## config.mk

```make
export PLATFORM = ihp-sg13g2
export DESIGN_NAME = adc_poly_eval
export DESIGN_NICKNAME = d
export VERILOG_FILES = /design/src/rtl/adc_poly_pkg.sv /design/src/rtl/poly_mac_sat.sv /design/src/rtl/adc_poly_eval.sv
export SDC_FILE = /design/constraint.sdc
export NUM_CORES = 1
export LEC_CHECK = 0
export BUFFER_PORTS_ARGS = -buffer_cell sg13g2_buf_2
export CAP_MARGIN = 10
export CORE_MARGIN = 25
export CORE_UTILIZATION = 56
export CTS_CLUSTER_DIAMETER = 50
export DETAILED_ROUTE_END_ITERATION = 10
export MAX_ROUTING_LAYER = Metal4
export PLACE_DENSITY = 0.81
export SYNTH_ARGS = -nofsm -noshare
export SYNTH_HDL_FRONTEND = slang
export SYNTH_SLANG_ARGS = --single-unit
```

## constraint.sdc

```tcl
create_clock -name clk -period 13.2 [get_ports clk]
set_clock_uncertainty 0.1 [all_clocks]
set_input_delay 0 -clock clk [delete_from_list [all_inputs] [get_ports clk]]
set_output_delay 0 -clock clk [all_outputs]
set_load 0.03 [all_outputs]
```

## src/rtl/adc_poly_pkg.sv

```systemverilog
// Shared constants, section encodings and FSM states for the ADC polynomial
// linearisation path.
package adc_poly_pkg;

  localparam int POLY_ORDER = 10;
  localparam int NUM_COEFF  = POLY_ORDER + 1;
  localparam int COEFF_W    = 32;
  localparam int COEFF_FRAC = 24;

  typedef enum logic [1:0] {
    SEC1 = 2'b00,
    SEC2 = 2'b01,
    SEC3 = 2'b10,
    SEC4 = 2'b11
  } sec_e;

  typedef enum logic [1:0] {
    IDLE,
    LOAD,
    ITER,
    DONE
  } state_e;

  localparam logic signed [COEFF_W-1:0] MAX_POS = {1'b0, {(COEFF_W-1){1'b1}}};
  localparam logic signed [COEFF_W-1:0] MAX_NEG = {1'b1, {(COEFF_W-1){1'b0}}};

endpackage

```

## src/rtl/poly_mac_sat.sv

```systemverilog
// Combinational Horner step: sat(((acc * x) >>> (ADC_W-1)) + coeff), with an
// overflow flag. Shared by the correction stages.
module poly_mac_sat #(
  parameter int ADC_W   = 12,
  parameter int COEFF_W = 32
) (
  input  logic [COEFF_W-1:0] acc,
  input  logic [ADC_W-1:0]   x,
  input  logic [COEFF_W-1:0] coeff,
  output logic [COEFF_W-1:0] result,
  output logic               ovf
);

  localparam int PW = COEFF_W + ADC_W;
  localparam int SW = PW + 1;
  localparam logic signed [SW-1:0] SUM_MAX = SW'({1'b0, {(COEFF_W-1){1'b1}}});
  localparam logic signed [SW-1:0] SUM_MIN = ~SUM_MAX;

  logic signed [PW-1:0] acc_ext;
  logic signed [PW-1:0] x_ext;
  logic signed [PW-1:0] prod;
  logic signed [PW-1:0] shifted;
  logic signed [SW-1:0] sum;

  always_comb begin
    acc_ext = PW'($signed(acc));
    x_ext   = PW'($signed(x));
    prod    = acc_ext * x_ext;
    shifted = prod >>> (ADC_W - 1);
    sum     = SW'(shifted) + SW'($signed(coeff));
    result  = sum[COEFF_W-1:0];
    ovf     = 1'b0;
    if (sum > SUM_MAX) begin
      result = SUM_MAX[COEFF_W-1:0];
      ovf    = 1'b1;
    end else if (sum < SUM_MIN) begin
      result = SUM_MIN[COEFF_W-1:0];
      ovf    = 1'b1;
    end
  end

endmodule

```

## src/rtl/adc_poly_eval.sv

```systemverilog
// Sequential degree-10 Horner evaluator with valid/ready handshakes.
// Define ADC_POLY_SAT_FLAG_EN to add the sat_o saturation-seen output.
module adc_poly_eval
  import adc_poly_pkg::*;
#(
  parameter int ADC_W      = 12,
  parameter int COEFF_W    = adc_poly_pkg::COEFF_W,
  parameter int COEFF_FRAC = adc_poly_pkg::COEFF_FRAC
) (
  input  logic               clk,
  input  logic               rst_n,
  input  logic               in_valid,
  output logic               in_ready,
  input  logic [ADC_W-1:0]   in_sample,
  input  logic [1:0]         in_section,
  output logic [1:0]         sec_o,
  input  logic [COEFF_W-1:0] coeff0_i,
  input  logic [COEFF_W-1:0] coeff1_i,
  input  logic [COEFF_W-1:0] coeff2_i,
  input  logic [COEFF_W-1:0] coeff3_i,
  input  logic [COEFF_W-1:0] coeff4_i,
  input  logic [COEFF_W-1:0] coeff5_i,
  input  logic [COEFF_W-1:0] coeff6_i,
  input  logic [COEFF_W-1:0] coeff7_i,
  input  logic [COEFF_W-1:0] coeff8_i,
  input  logic [COEFF_W-1:0] coeff9_i,
  input  logic [COEFF_W-1:0] coeff10_i,
  output logic               out_valid,
  input  logic               out_ready,
  output logic [COEFF_W-1:0] out_data
`ifdef ADC_POLY_SAT_FLAG_EN
  ,
  output logic               sat_o
`endif
);

  localparam int KW = $clog2(NUM_COEFF);
  localparam logic [KW-1:0] K_LAST = KW'(POLY_ORDER);

  if (COEFF_FRAC >= COEFF_W) begin : g_frac_check
    $error("COEFF_FRAC must be smaller than COEFF_W");
  end

  state_e               state, state_nxt;
  logic [KW-1:0]        k;
  logic [COEFF_W-1:0]   acc;
  logic [ADC_W-1:0]     x_r;
  logic [COEFF_W-1:0]   coeff_k;
  logic [COEFF_W-1:0]   mac_res;
  logic                 mac_ovf;
  logic                 accept;

  always_comb begin
    coeff_k = '0;
    case (k)
      KW'(1):  coeff_k = coeff1_i;
      KW'(2):  coeff_k = coeff2_i;
      KW'(3):  coeff_k = coeff3_i;
      KW'(4):  coeff_k = coeff4_i;
      KW'(5):  coeff_k = coeff5_i;
      KW'(6):  coeff_k = coeff6_i;
      KW'(7):  coeff_k = coeff7_i;
      KW'(8):  coeff_k = coeff8_i;
      KW'(9):  coeff_k = coeff9_i;
      KW'(10): coeff_k = coeff10_i;
      default: coeff_k = '0;
    endcase
  end

  poly_mac_sat #(
    .ADC_W   (ADC_W),
    .COEFF_W (COEFF_W)
  ) u_mac (
    .acc    (acc),
    .x      (x_r),
    .coeff  (coeff_k),
    .result (mac_res),
    .ovf    (mac_ovf)
  );

  // in_ready follows out_ready only in DONE so a waiting sample can enter on
  // the same edge the result is taken.
  always_comb begin
    state_nxt = state;
    in_ready  = 1'b0;
    accept    = 1'b0;
    unique case (state)
      IDLE: begin
        in_ready = 1'b1;
        if (in_valid) begin
          accept    = 1'b1;
          state_nxt = LOAD;
        end
      end
      LOAD: state_nxt = ITER;
      ITER: if (k == K_LAST) state_nxt = DONE;
      DONE: begin
        in_ready = out_ready;
        if (out_ready) begin
          if (in_valid) begin
            accept    = 1'b1;
            state_nxt = LOAD;
          end else begin
            state_nxt = IDLE;
          end
        end
      end
      default: state_nxt = IDLE;
    endcase
  end

  assign out_valid = (state == DONE);

  always_ff @(posedge clk or negedge rst_n) begin
    if (!rst_n) begin
      state    <= IDLE;
      k        <= '0;
      acc      <= '0;
      x_r      <= '0;
      sec_o    <= '0;
      out_data <= '0;
    end else begin
      state <= state_nxt;
      if (accept) begin
        x_r   <= in_sample;
        sec_o <= in_section;
      end
      case (state)
        LOAD: begin
          acc <= coeff0_i;
          k   <= KW'(1);
        end
        ITER: begin
          acc <= mac_res;
          k   <= k + KW'(1);
          if (k == K_LAST) out_data <= mac_res;
        end
        default: ;
      endcase
    end
  end

`ifdef ADC_POLY_SAT_FLAG_EN
  always_ff @(posedge clk or negedge rst_n) begin
    if (!rst_n) begin
      sat_o <= 1'b0;
    end else if (accept) begin
      sat_o <= 1'b0;
    end else if (state == ITER && mac_ovf) begin
      sat_o <= 1'b1;
    end
  end
`else
  logic unused_ovf;
  assign unused_ovf = mac_ovf;
`endif

endmodule
```

-- Word level (Yosys, flattened, before mapping)
Index checks and enable logic that the tools add are counted.
- bits of input ports: 370
- word-level logic and storage cells: 45
- register bits: 84
- output and inout bits: 36
- equality and inequality tests: 16
- muxes and demuxes: 14
- reductions and logical operators: 4
- $lt $le $gt $ge: 2
- multipliers: 1
- add/sub/neg operators: 2
- operators with widths (operator ; count):
    case mux 32 bit (10 select lines) ; 1
    2-to-1 mux 32 bit ; 2
    case mux 32 bit (2 select lines) ; 1
    > comparator 45 x 32 -> 1 bit, second input constant ; 1
    < comparator 45 x 32 -> 1 bit, second input constant ; 1
    multiplier 32 x 12 -> 44 bit ; 1
    adder 33 x 32 -> 34 bit ; 1
    == test 4 x 3 -> 1 bit, second input constant ; 4
    == test 4 bit, second input constant ; 3
    == test 4 x 2 -> 1 bit, second input constant ; 2
    case mux 2 bit (4 select lines) ; 1
    case mux 4 bit (2 select lines) ; 1
    2-to-1 mux 2 bit ; 3
    adder 4 x 1 -> 4 bit, second input constant ; 1
    == test 2 bit, second input constant ; 2
    == test 4 x 1 -> 1 bit, second input constant ; 1
    inequality test 2 bit, second input constant ; 2
    case mux 1 bit (2 select lines) ; 2
    2-to-1 mux 1 bit ; 3
    AND reduction 3 bit ; 1
    == test 2 x 1 -> 1 bit, second input constant ; 1
    logical NOT 2 bit ; 1
    inequality test 2 x 1 -> 1 bit, second input constant ; 1
    AND reduction 2 bit ; 1
    nonzero test 2 bit ; 1

-- Longest topological paths before layout
Gate-level depths: netlist (run 1).
- depth after elaboration: 7
- depth in mapped cells: 51

-- By module
A second synthesis (run 1) with hierarchy kept.
- cell total of the unflattened synthesis: 4295
- area total of the unflattened synthesis: 49592.3 um2
- by module, submodules not included (module ; sequential area each (um2) ; instances ; cells an instance ; area each (um2)):
    poly_mac_sat ; 0.0 ; 1 ; 3511 ; 37095.8
    adc_poly_eval ; 4115.1 ; 1 ; 784 ; 12496.5

-- Worst setup path after synthesis (run 1)
No wires, ideal clock.
- path kind: register -> register
- from: reg x_r[3]
- to: reg acc[11]
- cell stages (with the launch flop): 46
- path slack: 7.598 ns
- buffers on the path: 8
- data arrival time: 5.363 ns
- data required time: 12.961 ns
- library setup time: 0.139 ns
- cells stage by stage: dfrbpq_1 buf_16 buf_8 nand2_1 xnor2_1 xnor2_1 buf_2 xnor2_1 xnor2_1 xnor2_1 mux2_1 nor4_2 xnor2_1 or4_1 and4_1 buf_8 a221oi_1 o21ai_1 (+10 left out) buf_4 a21o_1 a221oi_1 a21oi_2 a221oi_1 o21ai_1 a21o_2 a21oi_2 o21ai_1 a22oi_1 nor3_2 o21ai_1 mux2_1 nor2_2 buf_8 buf_16 o21ai_1 a221oi_1
- longest elaborated chain between the ends: 6
- elaborated cells on any way between the ends: 7
- those cells by class: add/sub: 1; mul: 1; order compare: 2; mux: 3
- ends and longest elaborated chain (item ; RTL line ; source):
    from (decl) ; adc_poly_eval.sv:47 ; logic [ADC_W-1:0] x_r;
    from (signal assigned) ; adc_poly_eval.sv:125 ; x_r <= in_sample;
    multiplier 32 x 12 -> 44 bit (*) ; poly_mac_sat.sv:28 ; prod = acc_ext * x_ext;
    adder 33 x 32 -> 34 bit (*) ; poly_mac_sat.sv:30 ; sum = SW'(shifted) + SW'($signed(coeff));
    < comparator 45 x 32 -> 1 bit ; poly_mac_sat.sv:36 ; end else if (sum < SUM_MIN) begin
    2-to-1 mux 32 bit ; poly_mac_sat.sv:36 ;
    2-to-1 mux 32 bit (*) ; poly_mac_sat.sv:33 ; if (sum > SUM_MAX) begin
    case mux 32 bit (2 select lines) (*) ; adc_poly_eval.sv:128 ; case (state)
    to (signal assigned) ; adc_poly_eval.sv:130 ; acc <= coeff0_i;
    to (signal assigned) ; adc_poly_eval.sv:134 ; acc <= mac_res;
    to (decl) ; adc_poly_eval.sv:46 ; logic [COEFF_W-1:0] acc;
Mark *: on every way between the ends. The rest lies on a longest branch, timed or not.
A chain may end at the register's enable or synchronous reset.

-- Worst setup path in the final report (run 1)
- from: reg acc[2]
- to: reg acc[1]
- longest elaborated chain between the ends: 6
- elaborated cells on any way between the ends: 7
- those cells by class: add/sub: 1; mul: 1; order compare: 2; mux: 3
- ends and longest elaborated chain (item ; RTL line):
    multiplier 32 x 12 -> 44 bit (*) ; poly_mac_sat.sv:28
    adder 33 x 32 -> 34 bit (*) ; poly_mac_sat.sv:30
    < comparator 45 x 32 -> 1 bit ; poly_mac_sat.sv:36
    2-to-1 mux 32 bit ; poly_mac_sat.sv:36
    2-to-1 mux 32 bit (*) ; poly_mac_sat.sv:33
    case mux 32 bit (2 select lines) (*) ; adc_poly_eval.sv:128
Marks and branches as above.

==> results.cfg, run 1 <==
[outcome]
status = finished, violations left
violations = fanout limit

[critical_path]
crit_family = compound AO/OA/AOI/OAI gates
critPathBufInv = 7
end_kind = flop
crit_path_frequent_cell = o21ai_1
cp.required_ps = 13190
cp_max_fo = 8
cp.arrival_ps = 8150
critical_path_class = reg -> reg
rrSetupSlack_ps = 5040
startpoint_type = flop
rr_worst_depth = 44
r2r_end = acc[1]
crit_slowest_cell = nand4_1
max_stage_delay_ps = 430
worstReg2RegStart = acc[2]

[synth]
synth_seq_cells = 84
syn_nets = 4442
dominantRegCellSynth = dfrbpq_1
ys_types = 41
synthCells = 4072
synth_area_sq_um = 45500
ys_seq_area_share_pct = 9.05
avgSynthCellArea_sq_um = 11.2
ys_warn_count = 1

[floorplan]
dieHeight_um = 335
rows = 75
die_area_sq_um = 112000
die_w_um = 335
taps = 0
initial_core_util_pct = 56.5
num_io_pins = 406
core_area_sq_um = 80600

[timing]
tightest_slew_ps = 598
max_freq_mhz = 123
rsz0062_at_grt = false
hold_viol_final = 0
finalMaxSlewViolations = 0
final-setup-viol-count = 0
period_minus_slack_ps = 8160
min_period_over_period_pct = 61.8
drv_fanout = 1
finalSetupTns_ps = 0
slew_headroom_pct = 76.2

[cts]
insertion_delay_ps = 230
cts_buffers = 17
clk_pin_slew_ps = 30
root_buffer = buf_16
clock-sinks = 84
clock_path_buffers = 2
cts_max_level = 4
cts_setup_buffers = 0
cts_resized = 0
cts_tree = done

[global_route]
grt_use_total_pct = 18.9
grt_antenna_before_repair = 0
grt_start_max_net_pins = 17
grt_pass1_wl_mm = 183
grt_pass1_vias = 27000
gr-total-overflow = 0

[routing]
avgViaCountPerCell = 6.56
ant_nets = 0
via_count = 29100
wl_metal2_mm = 59.0
dr.pass1.iters = 5
drtIter0Drc = 2650
dr_wl_metal3_mm = 53.1
wl_mm = 123
routedWlPerCell_um = 27.7
drcViolationCount = 0
dr_wl_metal4_mm = 10.7

[finish]
antenna_cells = 0
drive_above_1_share_pct = 10.8
fin_nets = 4789
area_growth_pct = 5.01

[flow_run]
drv_cap = 0

[hold_path]
holdPathEnd = acc[24]
hp-start = coeff0_i[24]
hold_depth = 5
hp-class = in -> reg

[place]
gp_congestion = 0.945
numPortBuffers = 405
dp_hpwl_mm = 105
[placed cells by master, fill, tap and decap left out, types with 25 or more instances in the layout]
cell	instances
a21o_1	83
a21oi_1	231
a221oi_1	55
a22oi_1	241
and2_1	131
buf_1	261
buf_2	405
dfrbpq_1	84
dlygate4sd3_1	42
inv_1	131
mux2_1	25
nand2_1	632
nand2b_1	101
nand3_1	91
nand4_1	57
nor2_1	318
nor2b_1	41
nor3_1	55
o21ai_1	412
or2_1	124
xnor2_1	558
xor2_1	197
[tightest hold or removal path, stage by stage]
cell,delay (ps)
buf_2,60
nor2_1,90
a21oi_1,80
o21ai_1,50
o21ai_1,50
[cells in the mapped netlist (all sizes together) (16+ instances only)]
cell type / count / area share, %
a21o: 86 / 2.4
a21oi: 245 / 5.1
a221oi: 55 / 1.8
a22oi: 241 / 5.7
and2: 131 / 2.6
and3: 19 / 0.53
buf: 380 / 11
dfrbpq: 84 / 9.0
inv: 120 / 1.4
mux2: 26 / 1.0
nand2: 648 / 10
nand2b: 102 / 2.0
nand3: 91 / 1.8
nand3b: 16 / 0.45
nand4: 57 / 1.4
nor2: 329 / 5.3
nor2b: 45 / 0.93
nor3: 58 / 1.2
o21ai: 412 / 8.2
or2: 124 / 2.5
or3: 18 / 0.50
xnor2: 558 / 18
xor2: 197 / 6.3
[cell type report]
cell class	instances	area [sq um]
Multi-Input combinational cell	3488	35900
Clock buffer	17	771
Fill cell	4696	32800
Timing Repair Buffer	708	6250
Clock inverter	12	65.3
Sequential cell	84	4120
Inverter	120	655
[state kept, by name (all words and copies together), names as in the netlist]
register	count
acc	32
k	4
out_data	32
sec_o	2
state	2
x_r	12
[worst max-delay path by stage]
stage / endpoint / cells past startpoint / start
after floorplan: acc[11] / 45 / x_r[3]
after global placement: acc[1] / 47 / x_r[3]
after detailed placement: acc[1] / 44 / acc[2]
after CTS: acc[1] / 44 / acc[2]
after global routing: acc[1] / 44 / acc[2]
final: acc[1] / 44 / acc[2]
[timing repair]
action	in CTS	in global routing
endpoints found under the hold margin	46	0
endpoints found under the setup margin	0	0
hold buffers	42	0
[per-layer routing]
layer | share of wire (%) | vias to the layer above | GRT usage [%]
Metal5 | 0 | - | -
Metal2 | 48 | 13100 | 34.1
Metal1 | - | 14400 | -
Metal4 | 8.7 | 0 | 0.777
Metal3 | 43 | 1559 | 21.4
[metrics by stage]
step / utilization, % / setup WS, ps / cells / instance area, sq um / hold WS [ps]
after floorplan: - / 7600 / 4072 / 45500 / -2.99
after CTS: 59.3 / 5190 / 4429 / 47800 / 3.74
final: 59.3 / 5040 / 4429 / 47800 / 38.7
after global placement: 57.4 / 5500 / 4358 / 46300 / 92.4
after global routing: 59.3 / 4310 / 4429 / 47800 / 39.3
after detailed placement: 57.4 / 5220 / 4358 / 46300 / 96.8
[kinds of logic after synthesis]
| kind of cell | count (synthesis) | share of synthesized area [%] |
|---|---|---|
| xor gates and xnor gates | 755 | 24.1 |
| muxes | 26 | 1.04 |
| AOI/OAI and AO/OA | 1039 | 23.2 |
| buffers and inverters | 500 | 12.0 |
| DFF | 84 | 9.05 |
| and+or+nand+nor | 1668 | 30.6 |
Power of run 1 is not shown: default switching activity piles up to over one toggle a cycle in this logic, so the estimate is an artifact.
==> run 2, diff against run 1 <==
Clock period 13.2 ns to 8.49 ns, I/O delays scaled along.
==> results.cfg, run 2 (synthesis results as in run 1) <==
[critical_path]
rr_worst_depth = 45
cp.required_ps = 8470
cp.arrival_ps = 7750
critical_path_class = reg -> reg
crit_slowest_cell = a221oi_1
cp_max_fo = 8
rrSetupSlack_ps = 720
worstReg2RegStart = x_r[3]
r2r_end = acc[16]
crit_path_frequent_cell = o21ai_1
max_stage_delay_ps = 370
end_kind = flop
startpoint_type = flop

[finish]
regArea_sq_um = 4120
drive_above_1_share_pct = 10.8
fillers = 4733
multiInputGateArea_sq_um = 35900
final_common_cell = nand2_1
mostFrequentLayoutCells = nand2_1 (632), xnor2_1 (558), o21ai_1 (412)
reg_top3 = acc: 32 flops, out_data: 32 flops, x_r: 12 flops
antenna_cells = 0
area_growth_pct = 4.94
fin_nets = 4785

[place]
dp_hpwl_mm = 105
numPortBuffers = 405
gp_congestion = 0.931

[timing]
tightest_slew_ps = 725
period_minus_slack_ps = 7770
drv_fanout = 1
max_freq_mhz = 129
hold_viol_final = 0
finalSetupTns_ps = 0
rsz0062_at_grt = false
final-setup-viol-count = 0
finalMaxSlewViolations = 0
min_period_over_period_pct = 91.5
slew_headroom_pct = 71.1

[routing]
routedWlPerCell_um = 27.9
drcViolationCount = 0
dr.pass1.iters = 5
ant_nets = 0
avgViaCountPerCell = 6.56
via_count = 29000
drtIter0Drc = 2443
wl_mm = 123

[cts]
clk_pin_slew_ps = 30
root_buffer = buf_16
hold_buffers = 41
cts_buffers = 17
clock_path_buffers = 2
cts_max_level = 4
insertion_delay_ps = 230
cts_setup_buffers = 0
clock-sinks = 84
cts_resized = 0
cts_tree = done

[outcome]
violations = fanout limit
status = finished, violations left

[global_route]
grt_start_max_net_pins = 17
gr-total-overflow = 0
grt_pass1_vias = 27100
grt_antenna_before_repair = 0
grt_pass1_wl_mm = 184
grt_use_total_pct = 19.1

[hold_path]
hold_depth = 5
hp-class = in -> reg
holdPathEnd = acc[13]
hp-start = coeff0_i[13]

[floorplan]
initial_core_util_pct = 56.5
dieHeight_um = 335
num_io_pins = 406
die_w_um = 335
taps = 0
core_area_sq_um = 80600
die_area_sq_um = 112000
rows = 75

[flow_run]
drv_cap = 0
run 2: cell types whose count changed in the layout (fill, tap and decap cells not counted), sizes merged:
cell,before,now
buf,683,680
dlygate4sd3,42,41
run 2: metal layers:
| layer | wire length (um) | vias up | GRT usage [%] |
|---|---|---|---|
| Metal2 | 59300 | 13300 | 33.8 |
| Metal3 | 53800 | 1414 | 21.7 |
| Metal4 | 10400 | 0 | 1.04 |
| Metal1 | - | 14400 | - |
| Metal5 | 0 | - | - |
run 2: final cells by class:
class	count	share of cell area (%)
timing repair buffer	704	13.0
clock buffer	17	1.61
sequential	84	8.62
multi-input combinational	3488	75.2
inverter	120	1.37
clock inverter	12	0.137
run 2: worst max-delay path: cells and delay by family (launching register included):
| family | cells | cell delay, ps |
|---|---|---|
| AOI/OAI and AO/OA | 24 | 3620 |
| and+or+nand+nor | 8 | 1260 |
| buffers and inverters | 8 | 1530 |
| xor gates and xnor gates | 4 | 660 |
| muxes | 1 | 210 |
| DFF | 1 | 230 |
run 2: worst max path at each step:
stage | from | endpoint | slack (ps)
after CTS | x_r[3] | acc[18] | 920
final | x_r[3] | acc[16] | 720
after floorplan | x_r[3] | acc[11] | 2890
after global routing | x_r[5] | acc[18] | 140
after global placement | x_r[8] | acc[16] | 1150
after detailed placement | x_r[3] | acc[16] | 950
run 2: per-stage QoR:
step	cell area (sq um)	hold WS, ps	utilization [%]	setup slack (ps)	instances
after floorplan	45500	-2.99	-	2890	4072
after global placement	46200	94.0	57.4	1150	4355
after detailed placement	46200	96.4	57.4	948	4355
after CTS	47700	5.79	59.3	923	4425
after global routing	47700	14.6	59.3	140	4425
final	47700	23.9	59.3	721	4425
Power of run 2 is left out for the same reason.
==> run 3, diff against run 2 <==
Settings changed: HOLD_SLACK_MARGIN from default to 0.12.
==> results.cfg, run 3 (synthesis results as in run 1) <==
[outcome]
status = finished, violations left
violations = fanout limit

[routing]
drtIter0Drc = 2366
via_count = 29100
drcViolationCount = 0
avgViaCountPerCell = 6.57
wl_mm = 124
dr.pass1.iters = 6
ant_nets = 0
routedWlPerCell_um = 27.9

[timing]
period_minus_slack_ps = 7770
final-setup-viol-count = 0
finalMaxSlewViolations = 0
hold_viol_final = 0
max_freq_mhz = 129
min_period_over_period_pct = 91.5
rsz0062_at_grt = false
finalSetupTns_ps = 0
tightest_slew_ps = 782
slew_headroom_pct = 68.8
drv_fanout = 1

[finish]
fin_nets = 4794
area_growth_pct = 5.26
antenna_cells = 0
reg_top3 = acc: 32 flops, out_data: 32 flops, x_r: 12 flops
fillers = 4719
mostFrequentLayoutCells = nand2_1 (632), xnor2_1 (558), o21ai_1 (412)
final_common_cell = nand2_1
drive_above_1_share_pct = 10.8

[critical_path]
critPathBufInv = 8
critical_path_class = reg -> reg
startpoint = x_r[3]
crit_family = compound AO/OA/AOI/OAI gates
cp.required_ps = 8470
max_stage_delay_ps = 360
cp_max_fo = 8
end_kind = flop
crit_path_frequent_cell = o21ai_1
worstReg2RegStart = x_r[3]
crit_slowest_cell = a221oi_1
startpoint_type = flop
cp.arrival_ps = 7750

[global_route]
grt_start_max_net_pins = 17
gr-total-overflow = 0
grt_pass1_wl_mm = 185
grt_use_total_pct = 19.1
grt_pass1_vias = 27200
grt_antenna_before_repair = 0

[floorplan]
core_area_sq_um = 80600
die_area_sq_um = 112000
rows = 75
die_w_um = 335
taps = 0
dieHeight_um = 335
initial_core_util_pct = 56.5
num_io_pins = 406

[flow_run]
drv_cap = 0

[place]
gp_congestion = 0.931
numPortBuffers = 405
dp_hpwl_mm = 105

[hold_path]
hp-start = out_data[4]
hp-class = reg -> reg

[cts]
cts_setup_buffers = 0
insertion_delay_ps = 230
cts_max_level = 4
cts_buffers = 17
clock_path_buffers = 2
cts_tree = done
clock-sinks = 84
clk_pin_slew_ps = 30
root_buffer = buf_16
## run 3: final timing paths
| path | slack, ps | endpoint | cells past startpoint |
|---|---|---|---|
| worst max-delay path | 720 | acc[18] | 45 |
| worst min-delay path | 180 | out_data[4] | 2 |
| worst max register to register | 720 | acc[18] | 45 |
| worst min register to register | 180 | out_data[4] | 2 |
| max in group asynchronous | 6830 | acc[16] | 6 |
| min in group asynchronous | 340 | acc[31] | 2 |
## run 3: cell type report
type / instances / area [sq um] / share of cell area (%)
inverter: 120 / 655 / 1.37
timing repair buffer: 713 / 6370 / 13.3
multi-input combinational: 3488 / 35900 / 75.0
clock buffer: 17 / 771 / 1.61
sequential: 84 / 4120 / 8.59
clock inverter: 12 / 65.3 / 0.136
## run 3: repair_timing
item                                   in CTS  in global routing
hold buffers                               50                  0
endpoints found under the hold margin      52                  0
resized for setup                           0                  0
## run 3: per-stage QoR
step,cells,hold slack (ps),cell area [sq um],util (%),setup slack (ps)
global placement,4355,94.0,46200,57.4,1150
global route,4434,194,47900,59.5,136
finish,4434,181,47900,59.5,724
floorplan,4072,-2.99,45500,-,2890
CTS,4434,189,47900,59.5,923
detailed placement,4355,96.4,46200,57.4,948
## run 3: per-layer routing
layer | track usage [%] | vias up | wire length, um
Metal2 | 33.9 | 13300 | 59500
Metal3 | 21.7 | 1484 | 53600
Metal4 | 1.04 | 0 | 10500
Metal5 | - | - | 0
Metal1 | - | 14400 | -
## run 3: worst reg2reg max path, delay by kind of cell (launching register included)
family | cells | stage delay [ps]
flip-flops | 1 | 230
multiplexers | 1 | 210
AO/OA/AOI/OAI | 24 | 3620
buffers and inverters | 8 | 1530
XOR/XNOR | 4 | 660
AND/OR/NAND/NOR | 8 | 1260
Power of run 3 is left out for the same reason.
